[config.mk]
export PLATFORM = asap7
export DESIGN_NAME = alu_seq
export DESIGN_NICKNAME = d
export VERILOG_FILES = /design/src/rtl/alu_seq_pkg.sv /design/src/rtl/alu_seq.sv
export SDC_FILE = /design/constraint.sdc
export NUM_CORES = 1
export LEC_CHECK = 0
export BUFFER_PORTS_ARGS = -buffer_cell BUFx2_ASAP7_75t_R
export CORE_MARGIN = 1
export CORE_UTILIZATION = 35
export CORNER = TC
export DETAILED_ROUTE_END_ITERATION = 10
export PLACE_DENSITY_LB_ADDON = 0.25
export SYNTH_ARGS = -nofsm -noshare
export SYNTH_HDL_FRONTEND = slang
export SYNTH_SLANG_ARGS = --single-unit
export TNS_END_PERCENT = 20
[constraint.sdc]
# times in ps, capacitances in fF
create_clock -name clk -period 280 [get_ports clk]
set_clock_uncertainty 10 [all_clocks]
set_input_delay 84 -clock clk [delete_from_list [all_inputs] [get_ports clk]]
set_output_delay 84 -clock clk [all_outputs]
set_load 1 [all_outputs]
[src/rtl/alu_seq_pkg.sv]
// rtl/alu_seq_pkg.sv - opcode constants and FSM encoding for alu_seq
package alu_seq_pkg;

  localparam logic [2:0] OP_PLUS  = 3'd0;
  localparam logic [2:0] OP_MINUS = 3'd1;
  localparam logic [2:0] OP_AND   = 3'd2;
  localparam logic [2:0] OP_OR    = 3'd3;
  localparam logic [2:0] OP_INV   = 3'd4;
  localparam logic [2:0] OP_LAST  = 3'd4;

  typedef enum logic [1:0] {
    IDLE = 2'd0,
    EXEC = 2'd1,
    RESP = 2'd2
  } state_t;

  function automatic logic op_legal(input logic [2:0] op);
    return op <= OP_LAST;
  endfunction

endpackage

[src/rtl/alu_seq.sv]
// rtl/alu_seq.sv - request/response sequencer around an external combinational ALU
// Optional carry/zero flags enabled by defining ALU_SEQ_FLAGS_EN.
module alu_seq
  import alu_seq_pkg::*;
#(
  parameter int DATA_W = 8,
  parameter int CNT_W  = 16
) (
  input  logic              clk,
  input  logic              rst_n,
  input  logic              req_valid,
  output logic              req_ready,
  input  logic [2:0]        req_opcode,
  input  logic [DATA_W-1:0] req_a,
  input  logic [DATA_W-1:0] req_b,
  input  logic              req_use_acc,
  input  logic              acc_clr,
  output logic [2:0]        alu_opcode,
  output logic [DATA_W-1:0] alu_a,
  output logic [DATA_W-1:0] alu_b,
  input  logic [DATA_W-1:0] alu_out,
  output logic              resp_valid,
  input  logic              resp_ready,
  output logic [DATA_W-1:0] resp_result,
  output logic              resp_err,
  output logic              resp_carry,
  output logic              resp_zero,
  output logic [DATA_W-1:0] acc,
  output logic [CNT_W-1:0]  op_count
);

  state_t state_q, state_d;
  logic   accept;
  logic   exec;
  logic   done;
  logic   legal;

  assign accept = req_valid && req_ready;
  assign exec   = (state_q == EXEC);
  assign done   = resp_valid && resp_ready;
  assign legal  = op_legal(alu_opcode);

  always_ff @(posedge clk or negedge rst_n) begin
    if (!rst_n) state_q <= IDLE;
    else        state_q <= state_d;
  end

  always_comb begin
    state_d    = state_q;
    req_ready  = 1'b0;
    resp_valid = 1'b0;
    case (state_q)
      IDLE: begin
        req_ready = 1'b1;
        if (req_valid) state_d = EXEC;
      end
      EXEC: state_d = RESP;
      RESP: begin
        resp_valid = 1'b1;
        if (resp_ready) state_d = IDLE;
      end
      default: state_d = IDLE;
    endcase
  end

  // Operand registers feed the ALU directly so its inputs only change on accept.
  always_ff @(posedge clk or negedge rst_n) begin
    if (!rst_n) begin
      alu_opcode <= 3'd0;
      alu_a      <= '0;
      alu_b      <= '0;
    end else if (accept) begin
      alu_opcode <= req_opcode;
      alu_a      <= req_use_acc ? acc : req_a;
      alu_b      <= req_b;
    end
  end

  always_ff @(posedge clk or negedge rst_n) begin
    if (!rst_n) begin
      resp_result <= '0;
      resp_err    <= 1'b0;
    end else if (exec) begin
      resp_result <= legal ? alu_out : '0;
      resp_err    <= !legal;
    end
  end

  // Clear has priority over the EXEC load.
  always_ff @(posedge clk or negedge rst_n) begin
    if (!rst_n)              acc <= '0;
    else if (acc_clr)        acc <= '0;
    else if (exec && legal)  acc <= alu_out;
  end

  always_ff @(posedge clk or negedge rst_n) begin
    if (!rst_n)    op_count <= '0;
    else if (done) op_count <= op_count + CNT_W'(1);
  end

`ifdef ALU_SEQ_FLAGS_EN
  logic [DATA_W:0] sum_w;
  logic            carry_d;
  logic            carry_q;
  logic            zero_q;

  assign sum_w = {1'b0, alu_a} + {1'b0, alu_b};

  always_comb begin
    carry_d = 1'b0;
    case (alu_opcode)
      OP_PLUS:  carry_d = sum_w[DATA_W];
      OP_MINUS: carry_d = (alu_a < alu_b);
      default:  carry_d = 1'b0;
    endcase
  end

  always_ff @(posedge clk or negedge rst_n) begin
    if (!rst_n) begin
      carry_q <= 1'b0;
      zero_q  <= 1'b0;
    end else if (exec) begin
      carry_q <= legal && carry_d;
      zero_q  <= legal && (alu_out == '0);
    end
  end

  assign resp_carry = carry_q;
  assign resp_zero  = zero_q;
`else
  assign resp_carry = 1'b0;
  assign resp_zero  = 1'b0;
`endif

endmodule

Word-level counts from Yosys, hierarchy flattened. Index checks and enable logic that the tools add are counted.

Add/subtract/negate cells: 1. Multipliers: 0. Div/mod/pow operators: 0. Magnitude comparators: 1. Eq/ne operators: 4. Shift operators: 0. Muxes and demuxes: 9. Bitwise logic cells: 0. Reductions and logical operators: 7.

Operator list (number): $mux 8 (4); $add 16x1->16 const B (1); $pmux 2 s3 (1); $mux 2 (2); $ne 2x2->1 const B (2); $le 3x3->1 const B (1); $logic_and 1x1->1 (3); $eq 2x1->1 const B (1); $eq 2x2->1 const B (1); $logic_not 2->1 (1); $mux 1 (2); $reduce_and 2->1 (1); $reduce_bool 2->1 (1); $logic_not 1->1 (1).

Register bits: 54. Bits in latches: 0. RAM bits: 0. Bits in read-only memories: 0. Input port bits: 33. Output and inout bits: 56. Memories kept: 0.

Depth between registers and ports, before layout. Gate-level depths: netlist (run 1).

Depth after elaboration: 4. Depth in mapped cells: 7. Gate-level depth less buffers: 5.

Least setup slack after synthesis (run 1). OpenSTA, ideal clock, no wires.

Kind: reg2reg. Start point: reg op_count[1]. End point: reg op_count[9]. Arrival time: 233.5 ps. Path slack: 11.3 ps. Stages on the path, launching flop included: 6. Path buffers: 1. Period minus slack after synthesis: 268.7 ps. Cells stage by stage: DFFASRHQNx1 -> OR3x1 -> OR5x1 -> BUFx6f -> OR4x1 -> XNOR2x1.

Word-level cells in the longest chain between the ends: 1.

RTL lines: start: declaration (line alu_seq.sv:29) `output logic [CNT_W-1:0] op_count`; start signal: assignment (line alu_seq.sv:98) `else if (done) op_count <= op_count + CNT_W'(1);`; $add 16x1->16 (line alu_seq.sv:98).

Every way passes these cells. A chain may end at the register's enable or synchronous reset.

Worst setup path in the final report (run 1).
Start point: reg state_q[1]. End point: out resp_valid.

Word-level cells in the longest chain between the ends: 2.

RTL lines: start: declaration (line alu_seq.sv:32) `state_t state_q, state_d;`; start signal: assignment (line alu_seq.sv:45) `else state_q <= state_d;`; $eq 2x2->1 (line alu_seq.sv:52) `case (state_q)`; $mux 1 (line alu_seq.sv:52); end: declaration (line alu_seq.sv:22) `output logic resp_valid,`.

Every way passes these cells.

==> flow_metrics.env, run 1 <==
export IMPL_grt_max_degree=55
export IMPL_ys_seq_area_share_pct=54.2
export IMPL_syn2layout_area_growth_pct=35.0
export IMPL_cts_max_level=2
export IMPL_placed_area_um2=49.1
export IMPL_core_area_um2=106
export IMPL_drive_gt1_share_pct=41.3
export IMPL_top_level_ports=89
export IMPL_synth_most_common_cell="INVx1"
export IMPL_routed_via_density=5.49
export IMPL_final_cell_area_um2=51.0
export IMPL_slowest_delay_ps=70
export IMPL_wl_per_cell_um=1.53
export IMPL_post_place_ws_ps=-17.1
export IMPL_cts_tree="built"
export IMPL_start_kind="register"
export IMPL_gp_congestion=0.523
export IMPL_cpMaxStageDelayCell="DFFASRHQNx1"
export IMPL_first_iter_violations=37
export IMPL_slew_viol_final=0
export IMPL_relSlewSlack_pct=69.4
export IMPL_fmax_mhz=3400
export IMPL_hold_violations=0
export IMPL_syn_avg_cell_area_um2=0.148
export IMPL_power_leakage_nw=34.0
export IMPL_power_density_nw_per_um2=18400
export IMPL_cts_root_buf="BUFx2"
export IMPL_hold_slack_ps=26.5
export IMPL_outcome="finished, violations left"
export IMPL_portBuffers=86
export IMPL_yosys_warnings=1
export IMPL_hp_class="in -> reg"
export IMPL_clockBufferDepth=2
export IMPL_grtUsageTotal_pct=6.26
export IMPL_grt_pass1_vias=2779
export IMPL_crit_required_ps=186
export IMPL_cts_made_buffers=5
export IMPL_synth_area_um2=37.8
export IMPL_ir_drop_mv=6.32
export IMPL_dieArea_um2=154
export IMPL_initial_utilization_pct=35.7
export IMPL_fin_crit_ps=294
export IMPL_ctsHoldBuffers=0
export IMPL_synthFlopType="DFFASRHQNx1"
export IMPL_syn_inst=256
export IMPL_cap_violations=0
export IMPL_crit_chain="BUFx3, INVx2, AND2x4, BUFx6f"
export IMPL_final_setup_viol_count=2
export IMPL_die_y_um=12.4
export IMPL_vias=2680
export IMPL_rows=38
export IMPL_grt_ovfl_total=0
export IMPL_yosysTopAreaCell="DFFASRHQNx1"
export IMPL_ys_top_cells_by_count="INVx1, DFFASRHQNx1, AO21x1, NAND2x1, AND2x2"
export IMPL_finalWorstSetupSlack_ps=-14.3
export IMPL_clkSinkCount=54
export IMPL_clk_latency_ps=59
export IMPL_ys_ff_latch=54
export IMPL_synthTopCellsByArea="DFFASRHQNx1, INVx1, AO21x1"
export IMPL_end_kind="primary output"
export IMPL_postSynth_asyncResetShare_pct=100
export IMPL_clk_pin_slew_ps=48
export IMPL_n_antenna_cell=0
export IMPL_finalCritPeriodShare_pct=105
export IMPL_violations="negative setup slack"
export IMPL_grt_pass1_wl_mm=1.24
export IMPL_rsz0062_at_grt="yes"
export IMPL_ant_nets=0
export IMPL_nNetsFinal=445
export IMPL_worst_pin_slew_ps=97.9
export IMPL_worstPathArrival_ps=200
export IMPL_routed_wl_um=746
export IMPL_yosysTopAreaCellShare_pct=54.2
export IMPL_path_max_fanout=4
export IMPL_crit_type="reg -> out"
export IMPL_drc=0
export IMPL_dp_hpwl_um=573
export IMPL_dr_pass1_iters=3
export IMPL_num_fill_cells=573
export IMPL_yosys_cell_types_count=26
export IMPL_chipWidth_um=12.4
## through the flow
stage / std cells / setup TNS [ps] / total power (W) / util (%)
2_1_floorplan: 310 / 0 / 0.000650 / -
6_report: 488 / -22.5 / 0.000940 / 48.2
3_5_place_dp: 475 / -80.2 / 0.000811 / 46.4
3_3_place_gp: 475 / -72.5 / 0.000809 / 46.4
5_1_grt: 488 / -66.0 / 0.000984 / 48.2
4_1_cts: 485 / -38.0 / 0.000927 / 47.4
## kinds of logic after synthesis
kind of cell	after synthesis	synth area share [%]
AOI/OAI and AO/OA	46	12.7
DFF	54	54.2
and+or+nand+nor	71	17.2
other	2	0.231
xor gates and xnor gates	15	6.67
buffers and inverters	68	9.07
## sequential cells by signal, indices dropped and copies added, names as in the netlist
| register | cells |
|---|---|
| alu_opcode | 3 |
| op_count | 16 |
| acc | 8 |
| resp_result | 8 |
| state_q | 2 |
| alu_b | 8 |
| resp_err | 1 |
| alu_a | 8 |
## report_power, final
part / switching, W / total (W) / leakage [nW] / internal (W)
clock: 0.0000699 / 0.000102 / 0.657 / 0.0000319
combinational: 0.000215 / 0.000466 / 24.1 / 0.000251
sequential: 0.0000420 / 0.000372 / 9.25 / 0.000330
## path summary, 6_finish.rpt
check,end,cells after the start,slack (ps),from
min in group asynchronous,op_count[10]$_DFFE_PN0P_,2,27,rst_n
worst min-delay path,resp_result[0]$_DFFE_PN0P_,2,26,alu_out[0]
worst max-delay path,resp_valid,4,-14,state_q[1]$_DFFE_PN0P_
worst max register to register,op_count[5]$_DFFE_PN0P_,6,7,op_count[3]$_DFFE_PN0P_
worst min register to register,resp_err$_DFFE_PN0P_,1,47,resp_err$_DFFE_PN0P_
max in group asynchronous,alu_opcode[2]$_DFFE_PN0P_,2,197,rst_n
## layout by cell type, fill, tap and decap left out
cell,instances
BUFx8,1
OR5x1,2
BUFx6f,5
INVx2,13
BUFx3,29
NAND2x1,19
DFFASRHQNx1,54
OR4x1,6
BUFx2,77
BUFx4f,1
XNOR2x1,8
INVx1,42
AND2x2,13
OAI21x1,1
OR5x2,2
INVx4,1
AND2x4,2
XNOR2x2,7
NOR2x1,9
OR3x2,1
OR3x1,6
TIEHIx1,54
AO21x1,20
AOI21x1,9
AND3x1,2
AO22x1,8
NOR2x2,1
OR2x2,8
OA21x2,8
TIELOx1,2
INVx3,1
## final cells by class
cell class	count	area (um^2)	area share, %
Sequential cell	54	20.5	40.1
Multi-Input combinational cell	132	13.9	27.3
Timing Repair Buffer	107	8.63	16.9
Inverter	56	2.68	5.26
Tie cell	56	2.45	4.80
Tap cell	76	2.22	4.35
Clock buffer	6	0.539	1.06
Clock inverter	1	0.0729	0.143
## worst max-delay path: cells and delay by family (launching register included)
kind	cells	cell delay (ps)
simple gates	1	19
flops	1	70
buf+inv	3	52
## metal layers
layer	up-vias	wire, um	track usage [%]	share of wire [%]
M3	158	355	12.8	48
M1	1029	-	-	-
M2	1446	262	12.6	35
M6	0	0	0	0
M7	-	0	0	0
M4	47	95	3.58	13
M5	0	33	1.93	4.4
## timing repair
action	4_1_cts	5_1_grt
endpoints found under the setup margin	10	29
setup buffers	3	3
pin swaps	2	1
resized for setup	12	24
gates cloned	0	0
Power figures use the tool's default switching activity.
==> run 2, diff against run 1 <==
--- a/config.mk
+++ b/config.mk
@@ -7,3 +7,2 @@
 export LEC_CHECK = 0
-export BUFFER_PORTS_ARGS = -buffer_cell BUFx2_ASAP7_75t_R
 export CORE_MARGIN = 1
@@ -12,3 +11,4 @@
 export DETAILED_ROUTE_END_ITERATION = 10
-export PLACE_DENSITY_LB_ADDON = 0.25
+export DONT_BUFFER_PORTS = 1
+export PLACE_DENSITY = 0.48
 export SYNTH_ARGS = -nofsm -noshare
--- a/constraint.sdc
+++ b/constraint.sdc
@@ -5,2 +5,2 @@
 set_output_delay 84 -clock clk [all_outputs]
-set_load 1 [all_outputs]
+set_load 2 [all_outputs]
==> run 2 against run 1 <==
Net effect:
- the flow still finishes with violations (negative setup slack)
- critical path depth shrank 1
- global-route usage decreased by 0.44 points
- setup slack got worse by 0.13 ps
- power is 7.4% lower
- critical path type unchanged
- largest cell class unchanged
- highest routed layer unchanged
==> flow_metrics.env, run 2 (synthesized netlist as in run 1, its figures left out) <==
export IMPL_end_kind="primary output"
export IMPL_initial_utilization_pct=35.7
export IMPL_routed_via_density=5.80
export IMPL_finalWorstSetupSlack_ps=-14.5
export IMPL_power_internal_w=0.000542
export IMPL_rsz0062_at_grt="yes"
export IMPL_rows=38
export IMPL_cpMaxStageDelayCell="DFFASRHQNx1"
export IMPL_cts_max_level=2
export IMPL_relSlewSlack_pct=23.8
export IMPL_ir_drop_mv=5.36
export IMPL_grt_pass1_vias=2246
export IMPL_top_level_ports=89
export IMPL_ant_nets=0
export IMPL_violations="negative setup slack"
export IMPL_cts_tree="built"
export IMPL_vias=2319
export IMPL_hp_class="in -> reg"
export IMPL_power_leakage_nw=25.9
export IMPL_routed_wl_um=713
export IMPL_portBuffers=0
export IMPL_largest_register="op_count"
export IMPL_n_antenna_cell=0
export IMPL_grtUsageTotal_pct=5.82
export IMPL_crit_required_ps=186
export IMPL_grt_max_degree=55
export IMPL_grt_pass1_wl_mm=1.13
export IMPL_die_y_um=12.4
export IMPL_cts_made_buffers=5
export IMPL_drc=0
export IMPL_start_kind="register"
export IMPL_finalCritPeriodShare_pct=105
export IMPL_fin_crit_ps=294
export IMPL_fmax_mhz=3400
export IMPL_chipWidth_um=12.4
export IMPL_crit_chain="BUFx3, INVx2, AND2x4"
export IMPL_clockBufferDepth=2
export IMPL_dr_pass1_iters=4
export IMPL_drive_gt1_share_pct=21.0
export IMPL_first_iter_violations=44
export IMPL_syn2layout_area_growth_pct=16.3
export IMPL_largest_register_ffs=16
export IMPL_pwr_share_clk_pct=13.6
export IMPL_wl_per_cell_um=1.78
export IMPL_cap_violations=0
export IMPL_finalCoreUtilization_pct=41.5
export IMPL_clk_latency_ps=58
export IMPL_power_density_nw_per_um2=19800
export IMPL_dp_hpwl_um=533
export IMPL_grt_ovfl_total=0
export IMPL_crit_type="reg -> out"
export IMPL_crit_family="flip-flops"
export IMPL_outcome="finished, violations left"
export IMPL_nNetsFinal=356
export IMPL_setup_tns_final_ps=-24.3
export IMPL_clkSinkCount=54
export IMPL_path_max_fanout=5
export IMPL_hold_violations=0
export IMPL_worstPathArrival_ps=200
export IMPL_core_area_um2=106
export IMPL_num_fill_cells=576
export IMPL_gp_congestion=0.501
export IMPL_multi_input_area_um2=13.9
export IMPL_switchingPower_w=0.000330
export IMPL_register_area_um2=20.5
export IMPL_slowest_delay_ps=83
export IMPL_slew_viol_final=0
export IMPL_seqPwrFrac_pct=43.1
export IMPL_swShare_pct=37.8
export IMPL_cp_buffers_inverters=2
export IMPL_clk_pin_slew_ps=47
export IMPL_worst_pin_slew_ps=244
export IMPL_dieArea_um2=154
export IMPL_comb_power_share_pct=43.3
export IMPL_cts_root_buf="BUFx2"
export IMPL_final_cell_mix="INVx1, DFFASRHQNx1, TIEHIx1"
export IMPL_final_setup_viol_count=4
-- run 2: changes by cell type in the layout (fill, tap and decap cells not counted), sizes merged --
cell | before | now
BUF | 113 | 26
INV | 57 | 56
-- run 2: what timing repair did --
item                                   in CTS  in global routing
pin swaps                                   3                  1
setup endpoints to repair                   5                  8
hold buffers                                2                  0
endpoints found under the hold margin      62                  0
resized for setup                           4                  0
setup buffers                               1                  2
-- run 2: layout make-up --
class | instances | area share, %
tie cells | 56 | 5.57
well taps | 76 | 5.04
multi-input cells | 132 | 31.5
inverters | 56 | 5.64
flip-flops and latches | 54 | 46.6
repair buffers | 18 | 3.78
clock buffers | 8 | 1.86
-- run 2: routing by layer --
| layer | vias up | wire length, um | GRT usage, % | share of wire (%) |
|---|---|---|---|---|
| M6 | 0 | 0 | 0 | 0 |
| M7 | - | 0 | 0 | 0 |
| M1 | 848 | - | - | - |
| M5 | 0 | 50 | 2.15 | 7.0 |
| M4 | 53 | 87 | 2.89 | 12 |
| M2 | 1271 | 267 | 12.8 | 37 |
| M3 | 147 | 308 | 11.0 | 43 |
-- run 2: path summary, 6_finish.rpt --
path | from | end | slack [ps] | cells past startpoint
setup / recovery | state_q[1]$_DFFE_PN0P_ | resp_valid | -14 | 3
hold / removal | alu_out[4] | resp_result[4]$_DFFE_PN0P_ | 9 | 1
setup reg to reg | op_count[1]$_DFFE_PN0P_ | op_count[15]$_DFFE_PN0P_ | -5 | 5
hold reg to reg | resp_err$_DFFE_PN0P_ | resp_err$_DFFE_PN0P_ | 48 | 1
max in group asynchronous | rst_n | resp_result[5]$_DFFE_PN0P_ | 152 | 1
min in group asynchronous | rst_n | alu_b[2]$_DFFE_PN0P_ | 56 | 1
-- run 2: metrics by stage --
step	hold WS, ps	instances	setup slack [ps]	total power [W]	cell area [um^2]
floorplan	46.4	310	9.76	0.000684	40.2
global placement	48.8	387	1.84	0.000744	42.6
detailed placement	49.3	387	-1.53	0.000746	42.6
CTS	6.77	398	-19.5	0.000875	43.8
global route	2.68	400	-23.5	0.000911	44.0
finish	8.79	400	-14.5	0.000871	44.0
-- run 2: worst register-to-register path, stage by stage, from the launching register on --
cell         delay (ps)
DFFASRHQNx1          71
OR3x1                33
OR5x1                66
BUFx3                35
OR4x1                39
XNOR2x1              14
-- run 2: power by group through the flow --
stage / sequential (W) / clock (W) / combinational (W)
global placement: 0.000383 / 0 / 0.000361
finish: 0.000375 / 0.000118 / 0.000378
CTS: 0.000376 / 0.000122 / 0.000378
floorplan: 0.000381 / 0 / 0.000303
global route: 0.000382 / 0.000127 / 0.000402
detailed placement: 0.000384 / 0 / 0.000362
==> run 3, diff against run 2 <==
Settings changed: MAX_ROUTING_LAYER set to M5.
Clock period 280 ps to 380 ps, I/O delays scaled along.
==> run 3 against run 2 <==
Net effect:
- the flow now finishes without violations
- combinational power down 38%
- global-route usage up 1.8 points
- cell count down 4.3%
- register-to-register slack better by 73 ps
- worst hold slack better by 4.5 ps
- first-iteration DRC count down 6.8%
- cell area down 4.2%
- critical path type unchanged
- largest cell class unchanged
==> flow_metrics.env, run 3 (synthesized netlist as in run 1, its figures left out) <==
export IMPL_finalWorstSetupSlack_ps=58.4
export IMPL_largest_register="op_count"
export IMPL_setup_tns_final_ps=0
export IMPL_finalCoreUtilization_pct=39.8
export IMPL_die_y_um=12.4
export IMPL_total_power_w=0.000586
export IMPL_ir_drop_mv=4.43
export IMPL_gp_congestion=0.537
export IMPL_final_setup_viol_count=0
export IMPL_portBuffers=0
export IMPL_grt_pass1_wl_mm=1.11
export IMPL_grtUsageTotal_pct=7.60
export IMPL_num_fill_cells=588
export IMPL_end_kind="primary output"
export IMPL_outcome="completed"
export IMPL_final_cell_area_um2=42.1
export IMPL_vias=2201
export IMPL_chipWidth_um=12.4
export IMPL_crit_family="flip-flops"
export IMPL_grt_pass1_vias=2162
export IMPL_final_cell_mix="INVx1, DFFASRHQNx1, TIEHIx1"
export IMPL_routed_wl_um=710
export IMPL_cts_setup_buffers=0
export IMPL_path_max_fanout=7
export IMPL_initial_utilization_pct=35.7
export IMPL_wl_m3_um=286
export IMPL_power_leakage_nw=23.1
export IMPL_dieArea_um2=154
export IMPL_dp_hpwl_um=527
export IMPL_clockBufferDepth=2
export IMPL_drive_gt1_share_pct=16.3
export IMPL_power_density_nw_per_um2=13900
export IMPL_clk_latency_ps=59
export IMPL_largest_register_ffs=16
export IMPL_slew_viol_final=0
export IMPL_layout_commonest_cell="INVx1"
export IMPL_r2r_slack_ps=68
export IMPL_register_area_um2=20.5
export IMPL_slowest_delay_ps=91
export IMPL_grt_ovfl_total=0
export IMPL_syn2layout_area_growth_pct=11.4
export IMPL_hold_violations=0
export IMPL_cpMaxStageDelayCell="DFFASRHQNx1"
export IMPL_start_kind="register"
export IMPL_cap_violations=0
export IMPL_grt_max_degree=55
export IMPL_post_place_ws_ps=56.5
export IMPL_core_area_um2=106
export IMPL_nNetsFinal=340
export IMPL_cts_max_level=2
export IMPL_first_iter_violations=41
export IMPL_rows=38
export IMPL_ant_nets=0
export IMPL_cp_buffers_inverters=1
export IMPL_cts_root_buf="BUFx2"
export IMPL_hp_class="in -> async"
export IMPL_top_level_ports=89
export IMPL_cts_tree="built"
export IMPL_r2r_cells=4
export IMPL_worstPathArrival_ps=198
export IMPL_drc=0
export IMPL_ctsResizeCount=0
export IMPL_multi_input_area_um2=13.8
export IMPL_finalCritPeriodShare_pct=84.6
export IMPL_crit_required_ps=256
export IMPL_r2r_start="op_count[1]$_DFFE_PN0P_"
export IMPL_clk_pin_slew_ps=46
export IMPL_wl_m2_um=287
export IMPL_dr_pass1_iters=2
export IMPL_fin_crit_ps=322
export IMPL_crit_type="reg -> out"
export IMPL_crit_chain="INVx1, AND2x2"
export IMPL_wl_per_cell_um=1.85
export IMPL_relSlewSlack_pct=66.2
export IMPL_fmax_mhz=3110
export IMPL_cts_made_buffers=5
export IMPL_worst_pin_slew_ps=108
export IMPL_placed_area_um2=41.6
export IMPL_n_antenna_cell=0
export IMPL_routed_via_density=5.75
export IMPL_r2r_end="op_count[14]$_DFFE_PN0P_"
export IMPL_wl_m4_um=76
export IMPL_clkSinkCount=54
export IMPL_ctsHoldBuffers=0
export IMPL_rsz0062_at_grt="no"
==> run 3: worst reg2reg max path, stage delays in order, from the launching register on <==
cell         delay [ps]
DFFASRHQNx1          80
OR3x1                35
OR5x1                83
OR5x2                71
XNOR2x1              14
==> run 3: stage by stage <==
stage,instances,hold WS [ps]
finish,383,13.3
global route,383,5.46
CTS,383,10.5
detailed placement,376,49.6
global placement,376,49.1
floorplan,310,46.4
==> run 3: how the worst max path moves through the flow <==
| stage | start | to | slack [ps] | depth (start not counted) |
|---|---|---|---|---|
| after floorplan | resp_ready | op_count[9]$_DFFE_PN0P_ | 89 | 5 |
| after global placement | resp_ready | op_count[14]$_DFFE_PN0P_ | 58 | 4 |
| after detailed placement | resp_ready | op_count[14]$_DFFE_PN0P_ | 57 | 4 |
| after CTS | state_q[1]$_DFFE_PN0P_ | resp_valid | 55 | 2 |
| after global routing | state_q[1]$_DFFE_PN0P_ | resp_valid | 47 | 2 |
| final | state_q[1]$_DFFE_PN0P_ | resp_valid | 58 | 2 |
==> run 3: layer usage <==
layer	global-route usage (%)	share of wire, %
M2	13.3	40
M5	2.80	8.5
M6	-	0
M3	10.3	40
M4	2.66	11
M7	-	0
==> run 3: layout make-up <==
class / count / area share [%]
Tie cell: 56 / 5.82
Sequential cell: 54 / 48.6
Timing Repair Buffer: 2 / 0.416
Clock buffer: 7 / 1.21
Inverter: 56 / 5.85
Tap cell: 76 / 5.26
Multi-Input combinational cell: 132 / 32.8
==> run 3: power breakdown <==
part	internal [W]	leakage, nW	switching [W]
clock	0.0000187	0.477	0.0000492
sequential	0.000244	9.25	0.0000389
combinational	0.0000939	13.4	0.000142
